### src/rtl/mag_ctrl_pkg.sv
// Shared state encoding and width helper for the magnetron power controller.
package mag_ctrl_pkg;

   typedef enum logic [1:0] {
      ST_IDLE  = 2'd0,
      ST_RUN   = 2'd1,
      ST_PAUSE = 2'd2,
      ST_DONE  = 2'd3
   } state_t;

   // Bits needed to hold a power level in 0..levels.
   function automatic int pw_width(input int levels);
      return $clog2(levels + 1);
   endfunction

endpackage

### src/rtl/mag_duty_gen.sv
// Slot-based duty generator: the output is high during the first `level` slots of each power period.
module mag_duty_gen
   import mag_ctrl_pkg::*;
#(
   parameter  int PWR_LEVELS  = 10,
   parameter  int SLOT_CYCLES = 4,
   localparam int PW          = pw_width(PWR_LEVELS)
) (
   input  logic          clk,
   input  logic          rst,
   input  logic          en,
   input  logic          restart,
   input  logic [PW-1:0] level,
   output logic          duty
);

   localparam int CW = (SLOT_CYCLES > 1) ? $clog2(SLOT_CYCLES) : 1;
   localparam int SW = (PWR_LEVELS > 1) ? $clog2(PWR_LEVELS) : 1;

   logic [CW-1:0] cyc_cnt;
   logic [SW-1:0] slot_idx;

   // The counters sit at zero whenever the next cycle is not a RUN cycle.
   always_ff @(posedge clk) begin
      if (rst || restart || !en) begin
         cyc_cnt  <= '0;
         slot_idx <= '0;
      end else if (cyc_cnt == CW'(SLOT_CYCLES - 1)) begin
         cyc_cnt <= '0;
         if (slot_idx == SW'(PWR_LEVELS - 1)) slot_idx <= '0;
         else                                 slot_idx <= slot_idx + SW'(1);
      end else begin
         cyc_cnt <= cyc_cnt + CW'(1);
      end
   end

   assign duty = PW'(slot_idx) < level;

endmodule

### src/rtl/magnetron_power_ctrl.sv
// Microwave magnetron controller: start/pause/cancel FSM plus slot-based power duty cycling.
module magnetron_power_ctrl
   import mag_ctrl_pkg::*;
#(
   parameter  int PWR_LEVELS  = 10,
   parameter  int SLOT_CYCLES = 4,
   localparam int PW          = pw_width(PWR_LEVELS)
) (
   input  logic          clk,
   input  logic          rst,
   input  logic          startn,
   input  logic          stopn,
   input  logic          clearn,
   input  logic          door_closed,
   input  logic          timer_done,
   input  logic [PW-1:0] power_sel,
   output logic          mag_on,
   output logic [1:0]    state,
   output logic          done_pulse
);

   state_t        state_q, state_d;
   logic [PW-1:0] pwr_q;
   logic          start_hist;
   logic          start_block;
   logic          done_q;
   logic          start_ev;
   logic          duty;

   // start_block keeps a button held through reset from counting as a fresh press.
   assign start_ev = !startn && start_hist && !start_block;

   always_ff @(posedge clk) begin
      if (rst) begin
         start_hist  <= 1'b1;
         start_block <= !startn;
      end else begin
         start_hist <= startn;
         if (startn) start_block <= 1'b0;
      end
   end

   always_comb begin
      state_d = state_q;
      unique case (state_q)
         ST_IDLE:
            if (start_ev && clearn && door_closed && !timer_done && power_sel != '0)
               state_d = ST_RUN;
         ST_RUN:
            if (!clearn)                     state_d = ST_IDLE;
            else if (!door_closed || !stopn) state_d = ST_PAUSE;
            else if (timer_done)             state_d = ST_DONE;
         ST_PAUSE:
            if (!clearn)                        state_d = ST_IDLE;
            else if (timer_done)                state_d = ST_DONE;
            else if (start_ev && door_closed)   state_d = ST_RUN;
         ST_DONE:
            if (!clearn || !door_closed) state_d = ST_IDLE;
         default: state_d = ST_IDLE;
      endcase
   end

   always_ff @(posedge clk) begin
      if (rst) begin
         state_q <= ST_IDLE;
         pwr_q   <= '0;
         done_q  <= 1'b0;
      end else begin
         state_q <= state_d;
         done_q  <= (state_d == ST_DONE) && (state_q != ST_DONE);
         if (state_q == ST_IDLE && state_d == ST_RUN) pwr_q <= power_sel;
      end
   end

   mag_duty_gen #(
      .PWR_LEVELS  (PWR_LEVELS),
      .SLOT_CYCLES (SLOT_CYCLES)
   ) u_duty (
      .clk     (clk),
      .rst     (rst),
      .en      (state_d == ST_RUN),
      .restart ((state_d == ST_RUN) && (state_q != ST_RUN)),
      .level   (pwr_q),
      .duty    (duty)
   );

   // Door term stays combinational so an opening door kills drive immediately.
   assign mag_on     = (state_q == ST_RUN) && door_closed && duty;
   assign state      = state_q;
   assign done_pulse = done_q;

endmodule

### config.mk
export PLATFORM = asap7
export DESIGN_NAME = magnetron_power_ctrl
export DESIGN_NICKNAME = d
export VERILOG_FILES = /design/src/rtl/mag_ctrl_pkg.sv /design/src/rtl/mag_duty_gen.sv /design/src/rtl/magnetron_power_ctrl.sv
export SDC_FILE = /design/constraint.sdc
export NUM_CORES = 1
export LEC_CHECK = 0
export BUFFER_PORTS_ARGS = -buffer_cell BUFx2_ASAP7_75t_R
export CORE_MARGIN = 1.5
export CORE_UTILIZATION = 45
export CORNER = TC
export CTS_CLUSTER_DIAMETER = 20
export DETAILED_ROUTE_END_ITERATION = 16
export HOLD_SLACK_MARGIN = 15.0
export PLACE_DENSITY_LB_ADDON = 0.08
export SLEW_MARGIN = 5
export SYNTH_ARGS = -nofsm -noshare
export SYNTH_HDL_FRONTEND = slang
export SYNTH_SLANG_ARGS = --single-unit
### constraint.sdc
# times in ps, capacitances in fF
create_clock -name clk -period 275 [get_ports clk]
set_input_delay 13.75 -clock clk [delete_from_list [all_inputs] [get_ports clk]]
set_output_delay 13.75 -clock clk [all_outputs]
set_load 1 [all_outputs]
=== Yosys cells after proc, flatten, opt, wreduce, memory -nomap -nowiden ===
Index checks and enable logic that the tools add are counted.

* Register bits after elaboration: 15
* Input bits: 11
* Output and inout bits: 4

* Add/sub/neg operators: 2
* Order comparisons: 1
* Equality and inequality tests: 9
* Muxes and demuxes: 12
* Reductions and logical operators: 27

{| class="wikitable"
|+ Operators by type and width
! cell !! number
|-
| two-way mux 2 bit || 8
|-
| logical AND 1 bit || 12
|-
| == test 2 bit, second input constant || 4
|-
| case mux 2 bit (4 select lines) || 1
|-
| zero test 1 bit || 7
|-
| adder 4 x 1 -> 4 bit, second input constant || 1
|-
| == test 2 x 1 -> 1 bit, second input constant || 2
|-
| == test 4 bit, second input constant || 1
|-
| logical OR 1 bit || 4
|-
| < comparator 4 bit || 1
|-
| two-way mux 4 bit || 1
|-
| nonzero test 4 bit || 1
|-
| adder 2 x 1 -> 2 bit, second input constant || 1
|-
| zero test 2 bit || 1
|-
| two-way mux 1 bit || 2
|-
| != test 2 x 1 -> 1 bit, second input constant || 1
|-
| != test 2 bit, second input constant || 1
|-
| nonzero test 2 bit || 1
|-
| OR reduction 2 bit || 1
|}

=== Longest topological paths before layout ===
Gate-level depths: netlist of run 1.

* Depth after elaboration: 14
* Depth in mapped cells: 5
* Depth with buffers taken out: 4

=== Modules after synthesis ===
Synthesis of run 1 repeated with hierarchy kept, for this count alone.

* Cells, all modules: 90
* Area, all modules: 11.489 µm²

{| class="wikitable"
|+ Modules (own cells, without submodules)
! module !! times used !! cells an instance !! area each (µm²) !! sequential area each (µm²)
|-
| magnetron_power_ctrl || 1 || 56 || 6.853 || 2.624
|-
| mag_duty_gen || 1 || 34 || 4.636 || 1.750
|}

=== Worst setup path after synthesis of run 1 ===
Ideal clock, no wire load.

* Kind: register to register
* From: register state_q[1], in the netlist state[1]
* To: register done_q, in the netlist done_pulse
* Arrival: 189.9 ps
* Path slack: 64.1 ps
* Cell stages (with the launch flop): 6
* Period minus slack after synthesis: 210.9 ps
* Path through: DFFHQNx1 INVx3 OA21x2 OA211x2 BUFx3 AND5x1

* Cells in the longest elaborated chain, start to end: 6

{| class="wikitable"
|+ RTL lines
! what !! line !! RTL
|-
| start, declared || magnetron_power_ctrl.sv:22 || <nowiki>state_t state_q, state_d;</nowiki>
|-
| start signal, assigned || magnetron_power_ctrl.sv:69 || <nowiki>state_q <= state_d;</nowiki>
|-
| two-way mux 2 bit, on equally long branches || magnetron_power_ctrl.sv:56, magnetron_power_ctrl.sv:52 ||
|-
| two-way mux 2 bit, on equally long branches || magnetron_power_ctrl.sv:55, magnetron_power_ctrl.sv:51 ||
|-
| two-way mux 2 bit, on equally long branches || magnetron_power_ctrl.sv:54, magnetron_power_ctrl.sv:50 ||
|-
| case mux 2 bit (4 select lines) || magnetron_power_ctrl.sv:45 || <nowiki>unique case (state_q)</nowiki>
|-
| == test 2 bit || magnetron_power_ctrl.sv:70 || <nowiki>done_q <= (state_d == ST_DONE) && (state_q != ST_DONE);</nowiki>
|-
| logical AND 1 bit (*) || magnetron_power_ctrl.sv:70 ||
|-
| end signal, assigned || magnetron_power_ctrl.sv:70 ||
|-
| end, declared || magnetron_power_ctrl.sv:26 || <nowiki>logic done_q;</nowiki>
|}

Mark *: on every way between the ends. The rest lies on a longest branch, timed or not.
A chain may end at the register's enable or synchronous reset.

=== Final worst setup path of run 1 ===
* From: register u_duty.slot_idx[1]
* To: output mag_on

* Cells in the longest elaborated chain, start to end: 2

{| class="wikitable"
|+ RTL lines
! what !! line !! RTL
|-
| start, declared || mag_duty_gen.sv:21 || <nowiki>logic [SW-1:0] slot_idx;</nowiki>
|-
| start signal, assigned || mag_duty_gen.sv:31 || <nowiki>else slot_idx <= slot_idx + SW'(1);</nowiki>
|-
| < comparator 4 bit || mag_duty_gen.sv:37 || <nowiki>assign duty = PW'(slot_idx) < level;</nowiki>
|-
| logical AND 1 bit || magnetron_power_ctrl.sv:88 || <nowiki>assign mag_on = (state_q == ST_RUN) && door_closed && duty;</nowiki>
|-
| end, declared || magnetron_power_ctrl.sv:17 || <nowiki>output logic mag_on,</nowiki>
|}

Every way passes these cells.

==> implementation parameters, run 1 <==
Parameter                              Value

Timing
  Clock skew    3.45 ps
  Final hold viol count    0
  Final critical delay including setup and external delays    253 ps
  Slew of the pin with the lowest slew margin    57.9 ps
  Final number of max-transition violations    0
  Worst slew slack as a fraction of its limit    81.9%
  Final clock period utilization by the worst path    92.2%
  Unrepaired setup endpoints after global routing    no
  Final-report setup violation count    0
  Setup_tns    0 ps
  Maximum frequency from static timing analysis    3950 MHz

Placed design
  Final Wtd Congestion    0.499
  Placed wire-length estimate    165 um
  Input/output buffers    14
  Cell total after placement    135

Min path
  Hold-critical path depth    3
  Type of the most critical hold path    primary input to flip-flop
  Hold Path Sink    pwr_q[2]
  Hold wc startpoint    power_sel[2]

Logic synthesis
  Yosys synthesis warning count    1
  Net count after synthesis    99
  Most used flip-flop cell after synthesis    DFFHQNx1
  Post-synthesis sequential area ratio    39.6%
  Fraction of synthesis flops using an asynchronous set or reset pin    0%
  FF+latch count, synth    15
  Distinct cell type count after synthesis    23
  Top cell type by total area after synthesis    DFFHQNx1
  Top post-synthesis cells by area    DFFHQNx1, OA211x2, INVx1, OR3x1, AND4x1
  Post-synthesis cell count    88
  Area of the mapped netlist    11.1 um^2
  Share of the synthesized area in the top cell type    39.6%
  Mean Syn Cell Area    0.126 um^2

Clock network
  Clock tree sinks    15
  Bufs on Longest Clock Path    2
  Number of gates resized after CTS    0
  TritonCTS clock tree    built
  Source-to-sink clock delay at the later pin of the worst-skew pair    42 ps
  Max H-tree Level    1
  Buffer type at the clock tree root    BUFx2
  Number of buffers created by CTS    3
  Clock-pin slew on the worst setup and hold paths    27 ps

Power and ir drop
  Power dissipated by switching net loads    28.4 uW
  Worst vdd ir    2370 uV
  Pwr per Cell Area    8460 mW/mm^2
  Part of the total power dissipated in the clock network    29.6%
  Share of total power in combinational logic    13.4%
  Cell-internal power    88.1 uW
  Sw Share    24.4%
  Leak    0.0115 uW
  Sequential Power Share    57.0%

Setup path
  Register-to-Register Setup Slack    66 ps
  R2r endpoint    done_pulse
  Crit end category    output pin
  R2R cell count    4
  Arr. time, crit path    240 ps
  Critical path class    flip-flop to output pin
  Crit path max fanout    5
  Kind of launch point of the worst setup path    flip-flop
  Startpoint of the most critical register-to-register path    start_block
  WP data required    261 ps

Die
  Chip height    7.96 um
  Core region area    22.6 um^2
  Total Die Area    63.3 um^2
  Top Ports    15
  Number of core rows    17
  DIE WIDTH    7.96 um
  Starting Density    49.0%

Cells and area
  Fraction of the core area covered by cells at the end of the flow    61.1%
  Number of nets in the finished design    124
  Sequential cell area in the final layout    4.37 um^2
  Number of inserted diodes    0
  Area taken by multi-input logic gates    5.85 um^2
  Area added between synthesis and finish    24.7%
  Proportion of layout cells with a drive suffix above 1    39.3%
  Fillcell total    139
  Post-layout instance count excluding filler cells    146

Route
  Final routed DRC violation total    0
  Total Wirelength    205 um
  Top layer reached by signal wires    M5
  Routed length per instance    1.40 um
  Detailed-router iteration count before antenna repair    2
  Total vias in the final route    875
  Antenna-violating nets left    0
  Number of vias per cell after detailed routing    5.99
  First DRT Iteration DRCs    15
  Routed M2 length    84 um
  Routed wl M3    91 um
  Amount of wire on M4 after detailed routing    21 um

Global routing
  Maximum number of pins on one net before global-route repair    9
  Via count of the first global-routing pass    860
  First-pass GRT wire length    354 um
  Total congestion overflow    0
  GRT Overall Usage    4.47%

Status
  Outcome    finished, final reports clean

Job
  Max-capacitance violation count    0
worst max-delay path by stage:
stage | startpoint | to | depth (start not counted)
2_1_floorplan | state[1] | done_pulse | 5
3_3_place_gp | state[1] | done_pulse | 4
3_5_place_dp | start_block | done_pulse | 4
4_1_cts | u_duty.slot_idx[1] | mag_on | 5
5_1_grt | u_duty.slot_idx[1] | mag_on | 5
6_report | u_duty.slot_idx[1] | mag_on | 5
worst max-delay path: stages (launching register included):
cell and delay (ps):
DFFHQNx1 66, INVx1 30, NAND2x1 11, OA211x2 37, OA211x2 31, BUFx2 20
cell families after synthesis:
group / share of synthesized area (%)
AOI/OAI and AO/OA: 22.4
xor gates and xnor gates: 1.45
buffers and inverters: 7.52
DFF: 39.6
and+or+nand+nor: 29.0
state kept, by name, summed over array words and instances (netlist names):
register	count
pwr_q	4
state	2
done_pulse	1
start_block	1
u_duty.slot_idx	4
u_duty.cyc_cnt	2
start_hist	1
power by group through the flow:
stage / logic (uW) / clock network (uW) / registers [uW]
after global routing: 16.5 / 37.1 / 66.5
after floorplan: 9.44 / 0 / 69.1
after CTS: 15.6 / 34.7 / 66.5
after global placement: 13.8 / 0 / 69.2
final: 15.7 / 34.5 / 66.5
after detailed placement: 13.8 / 0 / 69.2
metal layers:
metal	up-vias	track usage, %
M7	-	0
M6	0	0
M5	0	1.93
M4	8	2.23
M3	41	8.43
M2	453	9.29
M1	373	-
area by class of cell:
| type | instances | share of cell area [%] |
|---|---|---|
| clock buffer | 4 | 2.12 |
| timing repair buffer | 21 | 11.1 |
| tap | 34 | 7.20 |
| multi-input combinational | 56 | 42.4 |
| inverter | 16 | 5.40 |
| sequential | 15 | 31.7 |
what timing repair did:
| action | 4_1_cts | 5_1_grt |
|---|---|---|
| setup buffers | 0 | 0 |
| hold buffers | 7 | 0 |
| endpoints found under the hold margin | 4 | 0 |
Yosys cell counts (all sizes together), types with 3 or more instances:
library cell,count
OR2,3
AND5,3
OA211,11
NAND2,4
DFFHQN,15
AND3,5
OR3,6
AO21,4
INV,16
OR4,4
AND4,5
through the flow:
| step | total power, uW | area (um^2) | hold WS, ps | worst slack [ps] |
|---|---|---|---|---|
| 6_report | 117 | 13.8 | 21.1 | 21.6 |
| 5_1_grt | 120 | 13.8 | 20.6 | 11.8 |
| 2_1_floorplan | 78.5 | 11.1 | 8.46 | 64.1 |
| 4_1_cts | 117 | 13.8 | 20.9 | 20.8 |
| 3_3_place_gp | 82.9 | 13.0 | 30.1 | 71.4 |
| 3_5_place_dp | 83.1 | 13.0 | 31.0 | 68.1 |
layout by cell type, fill, tap and decap left out:
cell       n
BUFx2     25
DFFHQNx1  15
INVx1     14
OA211x2   11
OR3x1      6
AND4x1     5
AND3x1     5
NAND2x1    4
OR4x1      4
AO21x1     4
OR2x2      3
AND5x1     3
AO22x1     2
OA21x2     2
INVx2      1
INVx3      1
AOI21x1    1
OR5x1      1
NOR2x1     1
NOR3x1     1
AO221x1    1
XOR2x2     1
OAI21x1    1
Power figures use the tool's default switching activity.
==> inputs of run 2 (changes only) <==
--- a/config.mk
+++ b/config.mk
@@ -5,7 +5,7 @@
 export SDC_FILE = /design/constraint.sdc
 export NUM_CORES = 1
 export LEC_CHECK = 0
-export BUFFER_PORTS_ARGS = -buffer_cell BUFx2_ASAP7_75t_R
+export BUFFER_PORTS_ARGS = -buffer_cell BUFx4_ASAP7_75t_R
 export CORE_MARGIN = 1.5
 export CORE_UTILIZATION = 45
 export CORNER = TC
==> run 2 against run 1 <==
Clock power is essentially flat; worst setup slack lost 6.2 ps; die area is the same; combinational power grew 9.6%; global-route usage barely moved; critical endpoint unchanged; largest cell class unchanged; largest power group unchanged.
==> implementation parameters, run 2 (synthesis gave the netlist of run 1 again) <==
Parameter                              Value

Status
  Outcome    finished, final reports clean

Die
  Core region area    22.6 um^2
  Top Ports    15
  Number of core rows    17
  Chip height    7.96 um
  Total Die Area    63.3 um^2
  DIE WIDTH    7.96 um
  Starting Density    49.0%

Min path
  Type of the most critical hold path    primary input to flip-flop

Cells and area
  Leading cell types in the layout, fill and taps excluded    DFFHQNx1, INVx1, BUFx4
  Largest registers in the final layout    pwr_q x4, u_duty.slot_idx x4
  Fillcell total    131
  Proportion of layout cells with a drive suffix above 1    39.3%
  Area added between synthesis and finish    28.4%
  Leading cell type in the layout, fill and taps excluded    DFFHQNx1
  Number of inserted diodes    0
  Number of nets in the finished design    124
  Fraction of the core area covered by cells at the end of the flow    62.9%

Route
  Amount of wire on M4 after detailed routing    23 um
  Routed M2 length    77 um
  Total vias in the final route    886
  Routed wl M3    96 um
  Number of vias per cell after detailed routing    6.07
  Total Wirelength    207 um
  Routed length per instance    1.42 um
  First DRT Iteration DRCs    26
  Detailed-router iteration count before antenna repair    2
  Antenna-violating nets left    0
  Final routed DRC violation total    0

Placed design
  Input/output buffers    14
  Final Wtd Congestion    0.499
  Placed wire-length estimate    166 um

Setup path
  Arr. time, crit path    246 ps
  Critical path class    flip-flop to output pin
  Crit-path max cell delay    66 ps
  Number of buffers and inverters on the critical path    2
  Crit end category    output pin
  WP data required    261 ps
  Worst path slowest cell    DFFHQNx1
  Cell type group with the largest total delay on the critical path    compound AO/OA/AOI/OAI gates
  Crit path max fanout    5
  Most prevalent standard cell on the critical path    OA211x2
  Kind of launch point of the worst setup path    flip-flop
  Cell breakdown of the critical path    INVx1 > NAND2x1 > OA211x2 > OA211x2 > BUFx4

Global routing
  Total congestion overflow    0
  Via count of the first global-routing pass    821
  GRT Overall Usage    4.42%
  Maximum number of pins on one net before global-route repair    9
  First-pass GRT wire length    346 um

Clock network
  Number of gates resized after CTS    0
  Number of buffers created by CTS    3
  Buffer type at the clock tree root    BUFx2
  TritonCTS clock tree    built
  Source-to-sink clock delay at the later pin of the worst-skew pair    43 ps
  Max H-tree Level    1
  Clock-pin slew on the worst setup and hold paths    26 ps
  Clock tree sinks    15
  Bufs on Longest Clock Path    2

Timing
  Maximum frequency from static timing analysis    3850 MHz
  Final hold viol count    0
  Final clock period utilization by the worst path    94.4%
  Slew of the pin with the lowest slew margin    60.1 ps
  Unrepaired setup endpoints after global routing    no
  Final-report setup violation count    0
  Setup_tns    0 ps
  Final number of max-transition violations    0
  Clock skew    3.42 ps
  Final critical delay including setup and external delays    260 ps
  Worst slew slack as a fraction of its limit    81.2%

Power and ir drop
  Worst vdd ir    2370 uV
  Pwr per Cell Area    8340 mW/mm^2
  Sequential Power Share    56.1%
  Cell-internal power    89.7 uW
  Share of total power in combinational logic    14.6%
  Part of the total power dissipated in the clock network    29.3%
  Power dissipated by switching net loads    28.6 uW
  Leak    0.0124 uW
  Sw Share    24.2%

Job
  Max-capacitance violation count    0
[run 2: repair_timing]
action | in CTS | in global routing
hold buffers | 5 | 2
setup endpoints to repair | 0 | 0
hold endpoints to repair | 3 | 1
setup buffers | 0 | 0
[run 2: power groups by stage]
stage	Clock (uW)	Sequential, uW	Combinational, uW
floorplan	0	69.1	9.44
global placement	0	69.2	15.4
detailed placement	0	69.2	15.4
CTS	35.0	66.5	16.7
global route	37.5	66.5	18.0
finish	34.7	66.5	17.2
[run 2: final timing paths]
path	startpoint	to	slack, ps	cells past startpoint
max	u_duty.slot_idx[1]	mag_on	15	5
min	clearn	done_pulse	19	3
max reg2reg	start_block	done_pulse	67	4
min reg2reg	start_block	start_block	70	2
[run 2: final cells by class]
cell class,instances,area (um^2),share of cell area [%]
inverter,16,0.744,5.24
clock buffer,4,0.292,2.06
multi-input combinational,56,5.85,41.2
sequential,15,4.37,30.8
tap,34,0.991,6.99
timing repair buffer,21,1.94,13.7
[run 2: through the flow]
stage          hold slack [ps]  power [uW]  std cells  area, um^2  setup WS [ps]
2_1_floorplan             8.46        78.5         88        11.1           64.1
3_3_place_gp              34.2        84.5        135        13.4           69.2
3_5_place_dp              34.2        84.7        135        13.4           67.1
4_1_cts                   15.5         118        144        14.0           16.0
5_1_grt                   17.7         122        146        14.2           7.20
6_report                  19.1         118        146        14.2           15.4
[run 2: worst register-to-register path: cells and delay by family, from the launching register on]
family / cells / stage delay, ps
and+or+nand+nor: 3 / 116
DFF: 1 / 61
buffers and inverters: 1 / 18
[run 2: layer usage]
layer / GRT usage (%) / part of all wire, % / vias to the layer above
M1: - / - / 373
M2: 9.29 / 37 / 455
M3: 7.66 / 46 / 45
M4: 2.84 / 11 / 13
M5: 2.06 / 4.3 / 0
M6: 0 / 0 / 0
M7: 0 / 0 / -
==> inputs of run 3 (changes only) <==
==> constraint.sdc (replaced) <==
# times in ps, capacitances in fF
create_clock -name clk -period 257 [get_ports clk]
set_input_delay 12.85 -clock clk [delete_from_list [all_inputs] [get_ports clk]]
set_output_delay 12.85 -clock clk [all_outputs]
set_load 1 [all_outputs]
==> run 3 against run 2 <==
Sequential cell count is the same; critical path depth shrank 1; worst setup slack lost 9.9 ps; critical path type unchanged; highest routed layer unchanged.
==> implementation parameters, run 3 (synthesis gave the netlist of run 1 again) <==
Parameter                              Value

Status
  Outcome    finished, final reports clean

Setup path
  Cell breakdown of the critical path    AO22x1 > OA211x2 > OA211x2 > BUFx4
  Worst path slowest cell    DFFHQNx1
  Crit path max fanout    5
  WP data required    244 ps
  Critical path class    flip-flop to output pin
  Crit-path max cell delay    69 ps
  Cell type group with the largest total delay on the critical path    compound AO/OA/AOI/OAI gates
  Crit end category    output pin
  Number of buffers and inverters on the critical path    1
  Kind of launch point of the worst setup path    flip-flop
  Most prevalent standard cell on the critical path    OA211x2
  Arr. time, crit path    239 ps

Route
  Detailed-router iteration count before antenna repair    3
  Routed length per instance    1.37 um
  First DRT Iteration DRCs    23
  Total Wirelength    201 um
  Total vias in the final route    880
  Number of vias per cell after detailed routing    5.99
  Antenna-violating nets left    0
  Final routed DRC violation total    0

Die
  DIE WIDTH    7.96 um
  Starting Density    49.0%
  Chip height    7.96 um
  Total Die Area    63.3 um^2
  Number of core rows    17
  Top Ports    15
  Core region area    22.6 um^2

Timing
  Final hold viol count    0
  Final-report setup violation count    0
  Final clock period utilization by the worst path    97.9%
  Final number of max-transition violations    0
  Clock skew    3.57 ps
  Final critical delay including setup and external delays    251 ps
  Maximum frequency from static timing analysis    3980 MHz
  Setup_tns    0 ps
  Worst slew slack as a fraction of its limit    81.7%
  Slew of the pin with the lowest slew margin    58.7 ps
  Unrepaired setup endpoints after global routing    no

Clock network
  Clock-pin slew on the worst setup and hold paths    27 ps
  Buffer type at the clock tree root    BUFx2
  Max H-tree Level    1
  Source-to-sink clock delay at the later pin of the worst-skew pair    42 ps
  Number of buffers created by CTS    3
  Bufs on Longest Clock Path    2
  Clock tree sinks    15
  TritonCTS clock tree    built

Placed design
  Final Wtd Congestion    0.498
  Input/output buffers    14
  Placed wire-length estimate    163 um

Cells and area
  Sequential cell area in the final layout    4.37 um^2
  Leading cell types in the layout, fill and taps excluded    DFFHQNx1, BUFx4, INVx1
  Area taken by multi-input logic gates    5.85 um^2
  Largest registers in the final layout    pwr_q x4, u_duty.slot_idx x4
  Number of inserted diodes    0
  Proportion of layout cells with a drive suffix above 1    40.7%
  Number of nets in the finished design    125
  Leading cell type in the layout, fill and taps excluded    DFFHQNx1
  Fillcell total    128
  Area added between synthesis and finish    29.4%
  Fraction of the core area covered by cells at the end of the flow    63.4%

Global routing
  Via count of the first global-routing pass    839
  Total congestion overflow    0
  First-pass GRT wire length    334 um
  GRT Overall Usage    4.21%
  Maximum number of pins on one net before global-route repair    9

Power and ir drop
  Pwr per Cell Area    8830 mW/mm^2
  Leak    0.0128 uW
  Worst vdd ir    2700 uV

Job
  Max-capacitance violation count    0

Min path
  Type of the most critical hold path    primary input to flip-flop
==> run 3: cell types whose count changed in the layout (fill, tap and decap cells not counted) <==
cell,before,now
INVx1,14,13
BUFx2,11,10
BUFx3,0,2
INVx2,1,2
==> run 3: timing repair <==
action,4_1_cts,5_1_grt
endpoints found under the hold margin,3,0
hold buffers,6,0
setup buffers,0,2
gates resized for setup,1,0
setup endpoints to repair,1,1
pin swaps,0,1
==> run 3: layout make-up <==
cell class / instances / area share [%]
multi-input combinational: 56 / 40.9
sequential: 15 / 30.6
timing repair buffer: 22 / 14.3
tap: 34 / 6.93
inverter: 16 / 5.30
clock buffer: 4 / 2.04
==> run 3: metrics by stage <==
stage / total power, uW / cell area, um^2 / setup WS [ps] / hold slack, ps / instances
after floorplan: 84.0 / 11.1 / 46.1 / 7.56 / 88
after global placement: 90.4 / 13.4 / 52.2 / 33.3 / 135
after detailed placement: 90.5 / 13.4 / 50.3 / 33.4 / 135
after CTS: 126 / 14.1 / 5.37 / 15.8 / 145
after global routing: 130 / 14.3 / 0.0130 / 15.5 / 147
final: 126 / 14.3 / 5.50 / 17.1 / 147
==> run 3: worst register-to-register path, stage delays in order (launching register included) <==
cell and delay (ps):
DFFHQNx1 73, INVx2 16, BUFx3 21, OR5x1 19, AND4x1 34, AND5x1 40
==> run 3: routing by layer <==
metal | up-vias | track usage, % | wire length (um)
M1 | 375 | - | -
M7 | - | 0 | 0
M4 | 10 | 2.23 | 19
M3 | 37 | 7.71 | 92
M6 | 0 | 0 | 0
M2 | 458 | 8.94 | 81
M5 | 0 | 1.79 | 9
==> run 3: worst paths after layout <==
| kind | depth (start not counted) | endpoint | start | slack (ps) |
|---|---|---|---|---|
| max | 4 | mag_on | u_duty.slot_idx[1] | 6 |
| min | 3 | start_hist | startn | 17 |
| max reg2reg | 5 | done_pulse | state[0] | 45 |
| min reg2reg | 2 | start_block | start_block | 68 |
==> run 3: power breakdown <==
group	internal (uW)	switching, uW
Sequential	70.0	1.03
Clock	15.8	20.9
Combinational	10.1	8.28
